File: src/rtl/arbiter_requester.sv
// Per-client request front end for a fixed-priority arbiter: pending counters,
// overflow drop, starvation tracking and a sticky grant-protocol error flag.
module arbiter_requester #(
    parameter int NUM_REQ    = 4,
    parameter int CNT_W      = 3,
    parameter int STARVE_LIM = 15
) (
    input  logic                     clk_i,
    input  logic                     arst_ni,
    input  logic [NUM_REQ-1:0]       push_i,
    input  logic [NUM_REQ-1:0]       gnt_i,
    output logic [NUM_REQ-1:0]       req_o,
    output logic [NUM_REQ-1:0]       full_o,
    output logic [NUM_REQ-1:0]       drop_o,
    output logic [NUM_REQ*CNT_W-1:0] pend_cnt_o,
    output logic [NUM_REQ-1:0]       starve_o,
    output logic                     gnt_err_o
);

    localparam int WCW = $clog2(STARVE_LIM + 1);
    localparam logic [CNT_W-1:0]   CNT_MAX = '1;
    localparam logic [CNT_W-1:0]   CNT_ONE = CNT_W'(1);
    localparam logic [WCW-1:0]     W_LIM   = WCW'(STARVE_LIM);
    localparam logic [WCW-1:0]     W_ONE   = WCW'(1);
    localparam logic [NUM_REQ-1:0] G_ONE   = NUM_REQ'(1);

    logic [NUM_REQ-1:0][CNT_W-1:0] cnt_q, cnt_d;
    logic [NUM_REQ-1:0][WCW-1:0]   wcnt_q, wcnt_d;
    logic                          gnt_err_q, gnt_err_d;
    logic [NUM_REQ-1:0]            consumed;
    logic [NUM_REQ-1:0]            accept;
    logic                          gnt_multi;

    // All client-facing status comes from registered state; only drop_o sees push_i.
    for (genvar g = 0; g < NUM_REQ; g++) begin : g_client
        assign req_o[g]    = (cnt_q[g] != '0);
        assign full_o[g]   = (cnt_q[g] == CNT_MAX);
        assign starve_o[g] = (wcnt_q[g] == W_LIM);
    end

    assign consumed   = gnt_i & req_o;
    assign drop_o     = push_i & full_o & ~consumed;
    assign accept     = push_i & ~drop_o;
    assign pend_cnt_o = cnt_q;
    assign gnt_err_o  = gnt_err_q;
    // x & (x-1) clears the lowest set bit; anything left means more than one grant.
    assign gnt_multi  = |(gnt_i & (gnt_i - G_ONE));

    always_comb begin
        cnt_d     = cnt_q;
        wcnt_d    = wcnt_q;
        gnt_err_d = gnt_err_q | gnt_multi | (|(gnt_i & ~req_o));
        for (int i = 0; i < NUM_REQ; i++) begin
            if (accept[i] && !consumed[i]) begin
                cnt_d[i] = cnt_q[i] + CNT_ONE;
            end else if (consumed[i] && !accept[i]) begin
                cnt_d[i] = cnt_q[i] - CNT_ONE;
            end
            if (!req_o[i] || consumed[i]) begin
                wcnt_d[i] = '0;
            end else if (wcnt_q[i] != W_LIM) begin
                wcnt_d[i] = wcnt_q[i] + W_ONE;
            end
        end
    end

    always_ff @(posedge clk_i or negedge arst_ni) begin
        if (!arst_ni) begin
            cnt_q     <= '0;
            wcnt_q    <= '0;
            gnt_err_q <= 1'b0;
        end else begin
            cnt_q     <= cnt_d;
            wcnt_q    <= wcnt_d;
            gnt_err_q <= gnt_err_d;
        end
    end

endmodule
File: config.mk
export PLATFORM = asap7
export DESIGN_NAME = arbiter_requester
export DESIGN_NICKNAME = d
export VERILOG_FILES = /design/src/rtl/arbiter_requester.sv
export SDC_FILE = /design/constraint.sdc
export NUM_CORES = 1
export LEC_CHECK = 0
export ABC_AREA = 1
export BUFFER_PORTS_ARGS = -buffer_cell BUFx3_ASAP7_75t_R
export CAP_MARGIN = 20
export CELL_PAD_IN_SITES_DETAIL_PLACEMENT = 0
export CELL_PAD_IN_SITES_GLOBAL_PLACEMENT = 1
export CORE_MARGIN = 1.5
export CORE_UTILIZATION = 32
export CORNER = TC
export CTS_BUF_LIST = BUFx4_ASAP7_75t_R
export DETAILED_ROUTE_END_ITERATION = 10
export PLACE_DENSITY_LB_ADDON = 0.1
export SYNTH_ARGS = -nofsm -noshare
export SYNTH_HDL_FRONTEND = slang
export SYNTH_SLANG_ARGS = --single-unit
export TNS_END_PERCENT = 30
File: constraint.sdc
# times in ps, capacitances in fF
create_clock -name clk_i -period 329 [get_ports clk_i]
set_clock_uncertainty 10 [all_clocks]
set_input_delay 16.45 -clock clk_i [delete_from_list [all_inputs] [get_ports clk_i]]
set_output_delay 16.45 -clock clk_i [all_outputs]
set_load 5 [all_outputs]
Yosys cells after proc, flatten, opt, wreduce, memory -nomap -nowiden:

Index checks and enable logic that the tools add are counted.

* add/subtract/negate cells: 13
* eq/ne operators: 12
* multiplexer cells: 16
* bitwise operators: 11
* reduce and logical (&&, ||, !) cells: 38

Operators by type and width (count)
* 4-bit two-way mux: 8
* 4-bit bitwise AND: 6
* 3-bit two-way mux: 8
* 4-bit by 1-bit adder with 4-bit output, second input constant: 4
* 4-bit == test, second input constant: 4
* 4-bit != test, second input constant: 4
* 2-bit nonzero test: 8
* 3-bit by 1-bit adder with 3-bit output, second input constant: 4
* 3-bit == test, second input constant: 4
* 1-bit zero test: 12
* 4-bit inverter: 3
* 3-bit nonzero test: 4
* 3-bit by 1-bit subtractor with 3-bit output, second input constant: 4
* 1-bit logical AND: 8
* 4-bit OR reduction: 2
* 1-bit logical OR: 4
* 4-bit by 1-bit subtractor with 4-bit output, second input constant: 1
* 1-bit bitwise OR: 2

* bits in registers: 29
* input port bits: 10
* output and inout port bits: 29

Longest topological paths before layout:

Gate-level depths: netlist of run 1.

* word-level depth: 10
* gate-level depth with buffers: 9
* gate-level depth less buffers: 9

Least setup slack after synthesis of run 1:

Ideal clock, no wire load.

* path kind: register to register
* start point: register cnt_q, in the netlist pend_cnt_o[4]
* end point: register cnt_q, in the netlist pend_cnt_o[5]
* library setup time: 19.0 ps
* arrival time: 286.1 ps
* slack: 13.9 ps
* cell stages (with the launch flop): 10
* buffers on the path: 0
* cell sequence: DFFASRHQNx1 -> NAND2x1 -> OAI21x1 -> NAND2x1 -> INVx1 -> FAx1 -> INVx1 -> AOI21x1 -> NOR2x1 -> XOR2x2

* cells in the longest elaborated chain, start to end: 9
* elaborated cells between the ends (all ways): 17
* those cells by class: add/sub (2); eq/ne (1); mux (2); bitwise (6); reduce/logical (6)

Ends and longest elaborated chain
* from (decl): RTL line 27 `logic [NUM_REQ-1:0][CNT_W-1:0] cnt_q, cnt_d;`
* from (signal assigned): RTL line 73 `cnt_q <= cnt_d;`
* 3-bit nonzero test: RTL line 36 `assign req_o[g] = (cnt_q[g] != '0);`
* 4-bit bitwise AND: RTL line 41 `assign consumed = gnt_i & req_o;`
* 4-bit inverter: RTL line 42 `assign drop_o = push_i & full_o & ~consumed;`
* 4-bit bitwise AND: RTL line 42
* 4-bit inverter: RTL line 43 `assign accept = push_i & ~drop_o;`
* 4-bit bitwise AND: RTL line 43
* 1-bit zero test: RTL line 56 `end else if (consumed[i] && !accept[i]) begin`
* 1-bit logical AND: RTL line 56
* 2-bit nonzero test (no source line)

Several ways; a longest one is shown, not always the timed one. The select of a mux whose other input is x is not followed.
A chain may end at the register's enable or synchronous reset.

Final worst setup path of run 1:

Ends and elaborated chain as after synthesis.

==> metrics, run 1 <==
setup violators final 0; antenna viol nets, final 0; floorplan row count 33; worst setup slack after layout 25.0 ps; Congestion Overflow GR 0; Post-Place Cell Area 33.7 µm²; Die Footprint 149 µm²; slew at the pin with the worst max-slew slack 131 ps; top cell type by total area after synthesis DFFASRHQNx1_ASAP7_75t_R; initial core utilization 0.332; largest net degree at the start of global routing 30; post-route M2 wirelength 214 µm; classification of the worst-slack hold path in -> async; average wire per cell in the routed design 1.37 µm; Total Nets Final 292; Crit Path Max Fanout 4; end of the worst register-to-register path pend_cnt_o[5]$_DFFE_PN0P_; chain of cells forming the critical path NAND2x1 -> OAI21x1 -> NAND2x1 -> INVx1 -> FAx1 -> INVx1 -> AOI21x1 -> NOR2x1 -> XOR2x2; area of all placed cells without fillers 35.1 µm²; wire length after detailed routing 475 µm; Buffers on Ports 38; worst hold slack after final layout 0.0635 ps; Synth Register Bits 29; number of global-route vias before repair 1,805; total of warnings raised by yosys 1; share of synthesized cell area in and, or, nand and nor gates 0.272; Tcrit/Tclk final 0.924; required time reported for the critical path endpoint 357 ps; list of most frequent post-synthesis cells INVx1_ASAP7_75t_R (32), DFFASRHQNx1_ASAP7_75t_R (29), NAND2x1_ASAP7_75t_R (18), NOR2x1_ASAP7_75t_R (18); multi-input combinational cell area 13.9 µm²; fraction of synthesis flops using an asynchronous set or reset pin 1.00; launching element type of the critical path flop; global-route wire length before repair 821 µm; Filler Cells Inserted 462; H-Tree Level Count 2; die outline height 12.2 µm; count of mapped cells out of synthesis 196; post-route non-filler standard cell count 347; start-to-end type of the worst setup path reg -> reg; Inserted Diodes 0; f_max 3290 MHz; cts bufs inserted 5; headroom to the max-slew limit 0.591; portion of synthesized cell area occupied by the leading cell type 0.405; Storage cell area 11.0 µm²; peak supply drop 0.00327 V; crit path DAT 332 ps; # clock sinks 29; dominant register cell in the synthesized netlist DFFASRHQNx1_ASAP7_75t_R; detailed-route vias per instance 5.22; Crit path largest cell delay 74 ps; category of the worst setup path capture point flop; complex-gate fraction of the synthesized area 0.160; DIE WIDTH 12.2 µm; later-pin clock latency in the skew report 54 ps; Root Buffer BUFx4_ASAP7_75t_R; share of cells above drive strength 1 0.395; combined global-route utilization of all metal layers 0.0422; adder-cell share of the synthesized area 0.0150; number of distinct standard cells referenced by the synthesized netlist 30; TritonCTS clock tree built; post-detailed-route DRC marker count 0; top metal layer carrying routed signals M5; CTS clock-pin slew for the worst setup and hold paths 20 ps; post-placement cell count 330; Routed M4 length 34 µm; Max Slew Vio Count 0; weighted congestion reported at the end of routability-driven placement 0.521; most instantiated library cell after synthesis INVx1_ASAP7_75t_R; Setup TNS 0 ps; total number of vias 1,810; outcome finished clean; placeable core region 81.8 µm²; number of optimization iterations in the first detailed-route pass 2; time the worst path needs with I/O delays and setup 304 ps; Area Overhead vs Synth 29.4%; count of instances resized after the clock tree is built 0; Setup Slack @ Placement 25.1 ps; combinational family with the most area after synthesis simple AND/OR/NAND/NOR gates; combined area of all synthesized cells 27.1 µm²; static leakage power 24.7 nW; reg2reg start pend_cnt_o[4]$_DFFE_PN0P_; buffer levels on the longest clock path 2; Final HPWL DP 387 µm; xor and xnor area share after synthesis 0.0661; violation count after the first detailed-routing iteration 40; cell depth of the worst flop-to-flop path 9; number of top-level pins 39; M3 WL post-DR 205 µm; average cell area after synthesis 0.138 µm²; part of the Yosys area used for sequential elements 0.405; leading cell types by total area after synthesis DFFASRHQNx1_ASAP7_75t_R (41%), NAND2x1_ASAP7_75t_R (5.8%), NOR2x1_ASAP7_75t_R (5.8%); Critical Path Slowest Stage Cell DFFASRHQNx1_ASAP7_75t_R; unrepaired setup endpoints after global routing no; power per cell area 18,200 mW/mm²; setup slack of the worst register-to-register path 25 ps; Final Hold Viols 0; max_cap viols 0
==> layout make-up <==
type / instances / area share
Clock buffer: 6 / 0.0174
Clock inverter: 2 / 0.00332
Inverter: 40 / 0.0556
Multi-Input combinational cell: 124 / 0.396
Sequential cell: 29 / 0.313
Tap cell: 66 / 0.0548
Tie cell: 29 / 0.0361
Timing Repair Buffer: 51 / 0.123
==> registers in the layout, summed over array words and instances (netlist names) <==
signal and cells:
wcnt_q 16, pend_cnt_o 12, gnt_err_o 1
==> worst max-delay path: cells and delay by family (launching register included) <==
kind / cells / cell delay (ps)
compound gates: 2 / 37
buf+inv: 2 / 34
simple gates: 3 / 69
flops: 1 / 74
fa+ha+maj: 1 / 32
xor+xnor: 1 / 33
==> worst max path at each step <==
stage	from	cells past startpoint	to
global route	pend_cnt_o[5]$_DFFE_PN0P_	9	pend_cnt_o[5]$_DFFE_PN0P_
floorplan	pend_cnt_o[4]$_DFFE_PN0P_	9	pend_cnt_o[5]$_DFFE_PN0P_
global placement	pend_cnt_o[4]$_DFFE_PN0P_	9	pend_cnt_o[5]$_DFFE_PN0P_
CTS	pend_cnt_o[4]$_DFFE_PN0P_	9	pend_cnt_o[5]$_DFFE_PN0P_
finish	pend_cnt_o[4]$_DFFE_PN0P_	9	pend_cnt_o[5]$_DFFE_PN0P_
detailed placement	pend_cnt_o[4]$_DFFE_PN0P_	9	pend_cnt_o[5]$_DFFE_PN0P_
==> metrics by stage <==
stage	total power, mW	util
2_1_floorplan	0.485	-
3_3_place_gp	0.574	0.412
3_5_place_dp	0.573	0.412
4_1_cts	0.648	0.429
5_1_grt	0.670	0.429
6_report	0.639	0.429
==> what timing repair did <==
action | in CTS | in global routing
endpoints found under the hold margin | 44 | 0
hold buffers | 9 | 0
setup buffers | 0 | 0
==> cells in the final DEF, fill, tap and decap left out, types with 2 or more instances in the layout <==
master / synthesis / routed
AND2x2_ASAP7_75t_R: 6 / 6
AND3x1_ASAP7_75t_R: 7 / 7
AO21x1_ASAP7_75t_R: 5 / 5
AO21x2_ASAP7_75t_R: 3 / 3
AOI21x1_ASAP7_75t_R: 9 / 9
BUFx2_ASAP7_75t_R: 1 / 9
BUFx3_ASAP7_75t_R: 0 / 42
BUFx4_ASAP7_75t_R: 0 / 6
DFFASRHQNx1_ASAP7_75t_R: 29 / 29
FAx1_ASAP7_75t_R: 2 / 2
INVx1_ASAP7_75t_R: 32 / 32
INVx2_ASAP7_75t_R: 4 / 6
INVx3_ASAP7_75t_R: 2 / 2
INVx4_ASAP7_75t_R: 2 / 2
NAND2x1_ASAP7_75t_R: 18 / 18
NAND2x2_ASAP7_75t_R: 8 / 8
NAND3x1_ASAP7_75t_R: 5 / 5
NOR2x1_ASAP7_75t_R: 18 / 18
OA211x2_ASAP7_75t_R: 3 / 3
OA21x2_ASAP7_75t_R: 10 / 10
OAI21x1_ASAP7_75t_R: 10 / 10
OR2x2_ASAP7_75t_R: 3 / 3
TIEHIx1_ASAP7_75t_R: 1 / 29
XOR2x1_ASAP7_75t_R: 2 / 2
XOR2x2_ASAP7_75t_R: 9 / 9
==> report_power, final <==
part / total (mW) / switching [mW] / internal [mW] / leakage, nW
combinational: 0.378 / 0.217 / 0.162 / 19.1
sequential: 0.190 / 0.0497 / 0.140 / 4.79
clock: 0.0708 / 0.0366 / 0.0342 / 0.819
==> per-layer routing <==
layer  vias up  global-route usage
M3          64              0.0745
M6           0                   0
M7           -                   0
M2         985              0.0985
M5           0              0.0164
M4          19              0.0186
M1         742                   -
==> logic make-up after synthesis <==
group	after synthesis
xor+xnor	11
fa+ha+maj	2
flops	29
compound gates	40
buf+inv	42
simple gates	71
other cells	1
Note: power is estimated with default switching activity, not from simulation.
==> run 2: changes to the inputs <==
--- a/config.mk
+++ b/config.mk
@@ -11,10 +11,11 @@
 export CELL_PAD_IN_SITES_DETAIL_PLACEMENT = 0
 export CELL_PAD_IN_SITES_GLOBAL_PLACEMENT = 1
 export CORE_MARGIN = 1.5
-export CORE_UTILIZATION = 32
+export CORE_UTILIZATION = 46
 export CORNER = TC
 export CTS_BUF_LIST = BUFx4_ASAP7_75t_R
 export DETAILED_ROUTE_END_ITERATION = 10
+export HOLD_SLACK_MARGIN = 12.0
 export PLACE_DENSITY_LB_ADDON = 0.1
 export SYNTH_ARGS = -nofsm -noshare
 export SYNTH_HDL_FRONTEND = slang
==> run 2 against run 1 <==
Critical endpoint unchanged. Combinational power increased by 2%. Clock power decreased by 2%. Utilization increased by 18 points. Fmax decreased by 0.97%.
==> metrics, run 2 (synthesis results as in run 1) <==
f_max 3260 MHz; number of optimization iterations in the first detailed-route pass 3; antenna viol nets, final 0; peak supply drop 0.00367 V; placeable core region 58.0 µm²; outcome finished clean; power per cell area 18,100 mW/mm²; Die Footprint 114 µm²; violation count after the first detailed-routing iteration 21; Final Hold Viols 0; global-route wire length before repair 808 µm; start-to-end type of the worst setup path reg -> reg; DIE WIDTH 10.7 µm; category of the worst setup path capture point flop; # clock sinks 29; post-detailed-route DRC marker count 0; Total Nets Final 302; max FFs per register 16; initial core utilization 0.468; number of top-level pins 39; wire length after detailed routing 460 µm; headroom to the max-slew limit 0.590; setup violators final 0; detailed-route vias per instance 5.30; H-Tree Level Count 2; count of instances resized after the clock tree is built 0; Top reg by flops wcnt_q; Inserted Diodes 0; largest net degree at the start of global routing 30; number of buffers inserted for hold repair after clock tree synthesis 19; Root Buffer BUFx4_ASAP7_75t_R; Max Slew Vio Count 0; average wire per cell in the routed design 1.33 µm; static leakage power 25.4 nW; cts bufs inserted 5; most frequent standard cell in the layout excluding fill and tap cells BUFx3_ASAP7_75t_R; max_cap viols 0; buffer levels on the longest clock path 2; unrepaired setup endpoints after global routing no; total number of vias 1,839; launching element type of the critical path flop; Post CTS Setup Buffer Count 0; Area Overhead vs Synth 31.0%; worst setup slack after layout 22.0 ps; die outline height 10.7 µm; weighted congestion reported at the end of routability-driven placement 0.512; Tcrit/Tclk final 0.933; Final HPWL DP 363 µm; crit path DAT 336 ps; Filler Cells Inserted 344; CTS clock-pin slew for the worst setup and hold paths 20 ps; most frequent cells in the layout BUFx3_ASAP7_75t_R (42), INVx1_ASAP7_75t_R (32), DFFASRHQNx1_ASAP7_75t_R (29), TIEHIx1_ASAP7_75t_R (29), BUFx2_ASAP7_75t_R (19); setup slack of the worst register-to-register path 22 ps; slew at the pin with the worst max-slew slack 131 ps; Congestion Overflow GR 0; required time reported for the critical path endpoint 358 ps; time the worst path needs with I/O delays and setup 307 ps; share of cells above drive strength 1 0.416; later-pin clock latency in the skew report 54 ps; Buffers on Ports 38; floorplan row count 28; classification of the worst-slack hold path in -> reg; number of global-route vias before repair 1,830; Crit Path Max Fanout 4; Setup Slack @ Placement 27.7 ps; TritonCTS clock tree built; combined global-route utilization of all metal layers 0.0545; Setup TNS 0 ps
-- run 2: cell count changes in the layout (fill, tap and decap cells not counted), sizes merged --
cell / previous run / this run
BUF: 57 / 66
INV: 42 / 43
-- run 2: metal layers --
layer  share of wire  wire, µm  track usage  up-vias
M1                 -         -            -      760
M2              0.41       190        0.116      983
M3              0.49       225        0.109       69
M4             0.054        25       0.0212       27
M5             0.039        18       0.0201        0
M6                 0         0            0        0
M7                 0         0            0        -
-- run 2: final cells by class --
type | count | area, µm² | share of cell area
inverters | 40 | 1.95 | 0.0550
clock buffers | 5 | 0.510 | 0.0144
multi-input cells | 124 | 13.9 | 0.392
flip-flops and latches | 29 | 11.0 | 0.309
clock inverters | 3 | 0.204 | 0.00574
repair buffers | 61 | 5.06 | 0.142
well taps | 56 | 1.63 | 0.0459
tie cells | 29 | 1.27 | 0.0357
-- run 2: worst max-delay path, stage by stage (launching register included) --
cell and delay (ps):
DFFASRHQNx1_ASAP7_75t_R 77, NAND2x1_ASAP7_75t_R 27, OAI21x1_ASAP7_75t_R 20, NAND2x1_ASAP7_75t_R 26, INVx1_ASAP7_75t_R 16, FAx1_ASAP7_75t_R 32, INVx1_ASAP7_75t_R 18, AOI21x1_ASAP7_75t_R 16
NOR2x1_ASAP7_75t_R 14, XOR2x2_ASAP7_75t_R 33
-- run 2: through the flow --
stage	instance area (µm²)	power, mW	hold WS (ps)	cells	util
floorplan	28.4	0.485	-14.7	224	-
global placement	33.4	0.572	21.1	320	0.577
detailed placement	33.4	0.572	21.4	320	0.577
CTS	35.5	0.648	12.2	347	0.613
global route	35.5	0.671	13.5	347	0.613
finish	35.5	0.643	12.8	347	0.613
-- run 2: path summary, 6_finish.rpt --
path | to | cells past startpoint | from
worst max-delay path | pend_cnt_o[5]$_DFFE_PN0P_ | 9 | pend_cnt_o[5]$_DFFE_PN0P_
worst min-delay path | gnt_err_o$_DFF_PN0_ | 5 | gnt_i[3]
worst max register to register | pend_cnt_o[5]$_DFFE_PN0P_ | 9 | pend_cnt_o[5]$_DFFE_PN0P_
worst min register to register | wcnt_q[3]$_DFFE_PN0P_ | 1 | wcnt_q[3]$_DFFE_PN0P_
max in group asynchronous | pend_cnt_o[9]$_DFFE_PN0P_ | 4 | arst_ni
min in group asynchronous | pend_cnt_o[1]$_DFFE_PN0P_ | 4 | arst_ni
-- run 2: power by group --
group	switching (mW)	internal, mW
registers	0.0495	0.140
logic	0.219	0.165
clock network	0.0385	0.0306
total	0.307	0.336
==> run 3: changes to the inputs <==
--- a/config.mk
+++ b/config.mk
@@ -11,7 +11,7 @@
 export CELL_PAD_IN_SITES_DETAIL_PLACEMENT = 0
 export CELL_PAD_IN_SITES_GLOBAL_PLACEMENT = 1
 export CORE_MARGIN = 1.5
-export CORE_UTILIZATION = 46
+export CORE_UTILIZATION = 49
 export CORNER = TC
 export CTS_BUF_LIST = BUFx4_ASAP7_75t_R
 export DETAILED_ROUTE_END_ITERATION = 10
==> constraint.sdc (replaced) <==
# times in ps, capacitances in fF
create_clock -name clk_i -period 380 [get_ports clk_i]
set_clock_uncertainty 10 [all_clocks]
set_input_delay 19 -clock clk_i [delete_from_list [all_inputs] [get_ports clk_i]]
set_output_delay 19 -clock clk_i [all_outputs]
set_load 5 [all_outputs]
==> run 3 against run 2 <==
Combinational power decreased by 17%. Clock-buffer cell count unchanged. Critical endpoint unchanged. Die area decreased by 4.4%. Register-to-register slack improved by 30 ps. Sequential share of layout area increased by 0.52 points. Flip-flop and latch count unchanged. Critical path type unchanged. Global-route usage about the same. Clock power decreased by 18%. Wire length decreased by 1.3%. Cell area decreased by 1.6%. Setup slack improved by 30 ps. First-iteration DRC count decreased by 29%.
==> metrics, run 3 (synthesis results as in run 1) <==
start-to-end type of the worst setup path reg -> reg; number of buffers inserted for hold repair after clock tree synthesis 17; Tcrit/Tclk final 0.863; most frequent standard cell in the layout excluding fill and tap cells BUFx3_ASAP7_75t_R; Die Footprint 109 µm²; unrepaired setup endpoints after global routing no; wire length after detailed routing 454 µm; antenna viol nets, final 0; outcome finished clean; time the worst path needs with I/O delays and setup 328 ps; number of optimization iterations in the first detailed-route pass 2; Final Hold Viols 0; slew at the pin with the worst max-slew slack 131 ps; power per cell area 15,600 mW/mm²; die outline height 10.4 µm; launching element type of the critical path flop; total number of vias 1,855; Inserted Diodes 0; Max Slew Vio Count 0; floorplan row count 27; initial core utilization 0.503; Final HPWL DP 363 µm; CP top delay family flip-flops; max_cap viols 0; crit path DAT 356 ps; count of instances resized after the clock tree is built 0; buffer levels on the longest clock path 2; classification of the worst-slack hold path in -> reg; f_max 3050 MHz; violation count after the first detailed-routing iteration 15; later-pin clock latency in the skew report 54 ps; required time reported for the critical path endpoint 408 ps; Crit Path Max Fanout 6; Post-Place Cell Area 33.0 µm²; setup slack of the worst register-to-register path 52 ps; internal power consumption 282 µW; weighted congestion reported at the end of routability-driven placement 0.526; cts bufs inserted 5; Congestion Overflow GR 0; Setup TNS 0 ps; Critical Path Slowest Stage Cell DFFASRHQNx1_ASAP7_75t_R; post-detailed-route DRC marker count 0; WP buf/inv 2; Net Sw Frac 0.481; category of the worst setup path capture point flop; placeable core region 53.9 µm²; static leakage power 24.8 nW; number of global-route vias before repair 1,794; H-Tree Level Count 2; combined global-route utilization of all metal layers 0.0540; TritonCTS clock tree built; share of cells above drive strength 1 0.404; number of top-level pins 39; relative contribution of combinational cells to total power 0.584; DIE WIDTH 10.4 µm; reg2reg start pend_cnt_o[4]$_DFFE_PN0P_; global-route wire length before repair 781 µm; share of the core filled with cells 0.648; Post CTS Setup Buffer Count 0; area of all placed cells without fillers 35.0 µm²; relative contribution of the clock network to total power 0.105; Top reg by flops wcnt_q; # clock sinks 29; setup violators final 0; chain of cells forming the critical path NAND2x1 -> OAI21x1 -> NAND2x1 -> INVx1 -> FAx1 -> INVx1 -> AOI21x1 -> NOR2x1 -> XOR2x2; launch point of the critical path pend_cnt_o[4]$_DFFE_PN0P_; CTS clock-pin slew for the worst setup and hold paths 19 ps; hold wc startpoint push_i[0]; peak supply drop 0.00267 V; Buffers on Ports 38; Total Nets Final 296; largest net degree at the start of global routing 30; Area Overhead vs Synth 28.9%; Filler Cells Inserted 335; average wire per cell in the routed design 1.34 µm; sequential share of power 0.312; detailed-route vias per instance 5.47; worst hold slack after final layout 14.5 ps; Root Buffer BUFx4_ASAP7_75t_R; Crit path largest cell delay 88 ps; most frequent cells in the layout BUFx3_ASAP7_75t_R (38), INVx1_ASAP7_75t_R (32), DFFASRHQNx1_ASAP7_75t_R (29), TIEHIx1_ASAP7_75t_R (29); headroom to the max-slew limit 0.591; max FFs per register 16; Net Sw Power 262 µW
run 3: cell types whose count changed in the layout (fill, tap and decap cells not counted), sizes merged:
cell  delta
BUF      -6
run 3: power by group through the flow:
stage | registers, mW | logic [mW] | clock network (mW)
detailed placement | 0.172 | 0.314 | 0
CTS | 0.170 | 0.321 | 0.0582
global route | 0.172 | 0.333 | 0.0621
floorplan | 0.165 | 0.256 | 0
finish | 0.170 | 0.318 | 0.0569
global placement | 0.172 | 0.313 | 0
run 3: per-stage QoR:
step	total power [mW]	std cells	setup WS, ps
6_report	0.544	339	52.2
3_3_place_gp	0.485	314	57.6
4_1_cts	0.549	339	50.8
3_5_place_dp	0.487	314	53.3
5_1_grt	0.568	339	36.4
2_1_floorplan	0.420	224	64.9
run 3: worst reg2reg max path: stages, from the launching register on:
cell and delay [ps]:
DFFASRHQNx1_ASAP7_75t_R 88, NAND2x1_ASAP7_75t_R 35, OAI21x1_ASAP7_75t_R 21, NAND2x1_ASAP7_75t_R 26
INVx1_ASAP7_75t_R 17, FAx1_ASAP7_75t_R 32, INVx1_ASAP7_75t_R 19, AOI21x1_ASAP7_75t_R 16
NOR2x1_ASAP7_75t_R 14, XOR2x2_ASAP7_75t_R 33
run 3: area by class of cell:
class / count / area (µm²) / share of cell area
Tap cell: 54 / 1.57 / 0.0450
Inverter: 40 / 1.95 / 0.0559
Clock inverter: 3 / 0.175 / 0.00500
Tie cell: 29 / 1.27 / 0.0363
Sequential cell: 29 / 11.0 / 0.314
Timing Repair Buffer: 55 / 4.56 / 0.131
Multi-Input combinational cell: 124 / 13.9 / 0.398
Clock buffer: 5 / 0.510 / 0.0146
run 3: path summary, 6_finish.rpt:
kind | to | depth (start not counted)
setup / recovery | pend_cnt_o[5]$_DFFE_PN0P_ | 9
hold / removal | pend_cnt_o[1]$_DFFE_PN0P_ | 5
setup reg to reg | pend_cnt_o[5]$_DFFE_PN0P_ | 9
hold reg to reg | wcnt_q[3]$_DFFE_PN0P_ | 1
max in group asynchronous | wcnt_q[11]$_DFFE_PN0P_ | 4
min in group asynchronous | wcnt_q[3]$_DFFE_PN0P_ | 4
run 3: per-layer routing:
| metal | share of wire | track usage | vias to the layer above | wire (µm) |
|---|---|---|---|---|
| M1 | - | - | 750 | - |
| M2 | 0.39 | 0.112 | 998 | 178 |
| M3 | 0.48 | 0.109 | 82 | 220 |
| M4 | 0.081 | 0.0256 | 25 | 37 |
| M5 | 0.035 | 0.0174 | 0 | 16 |
| M6 | 0 | 0 | 0 | 0 |
| M7 | 0 | 0 | - | 0 |
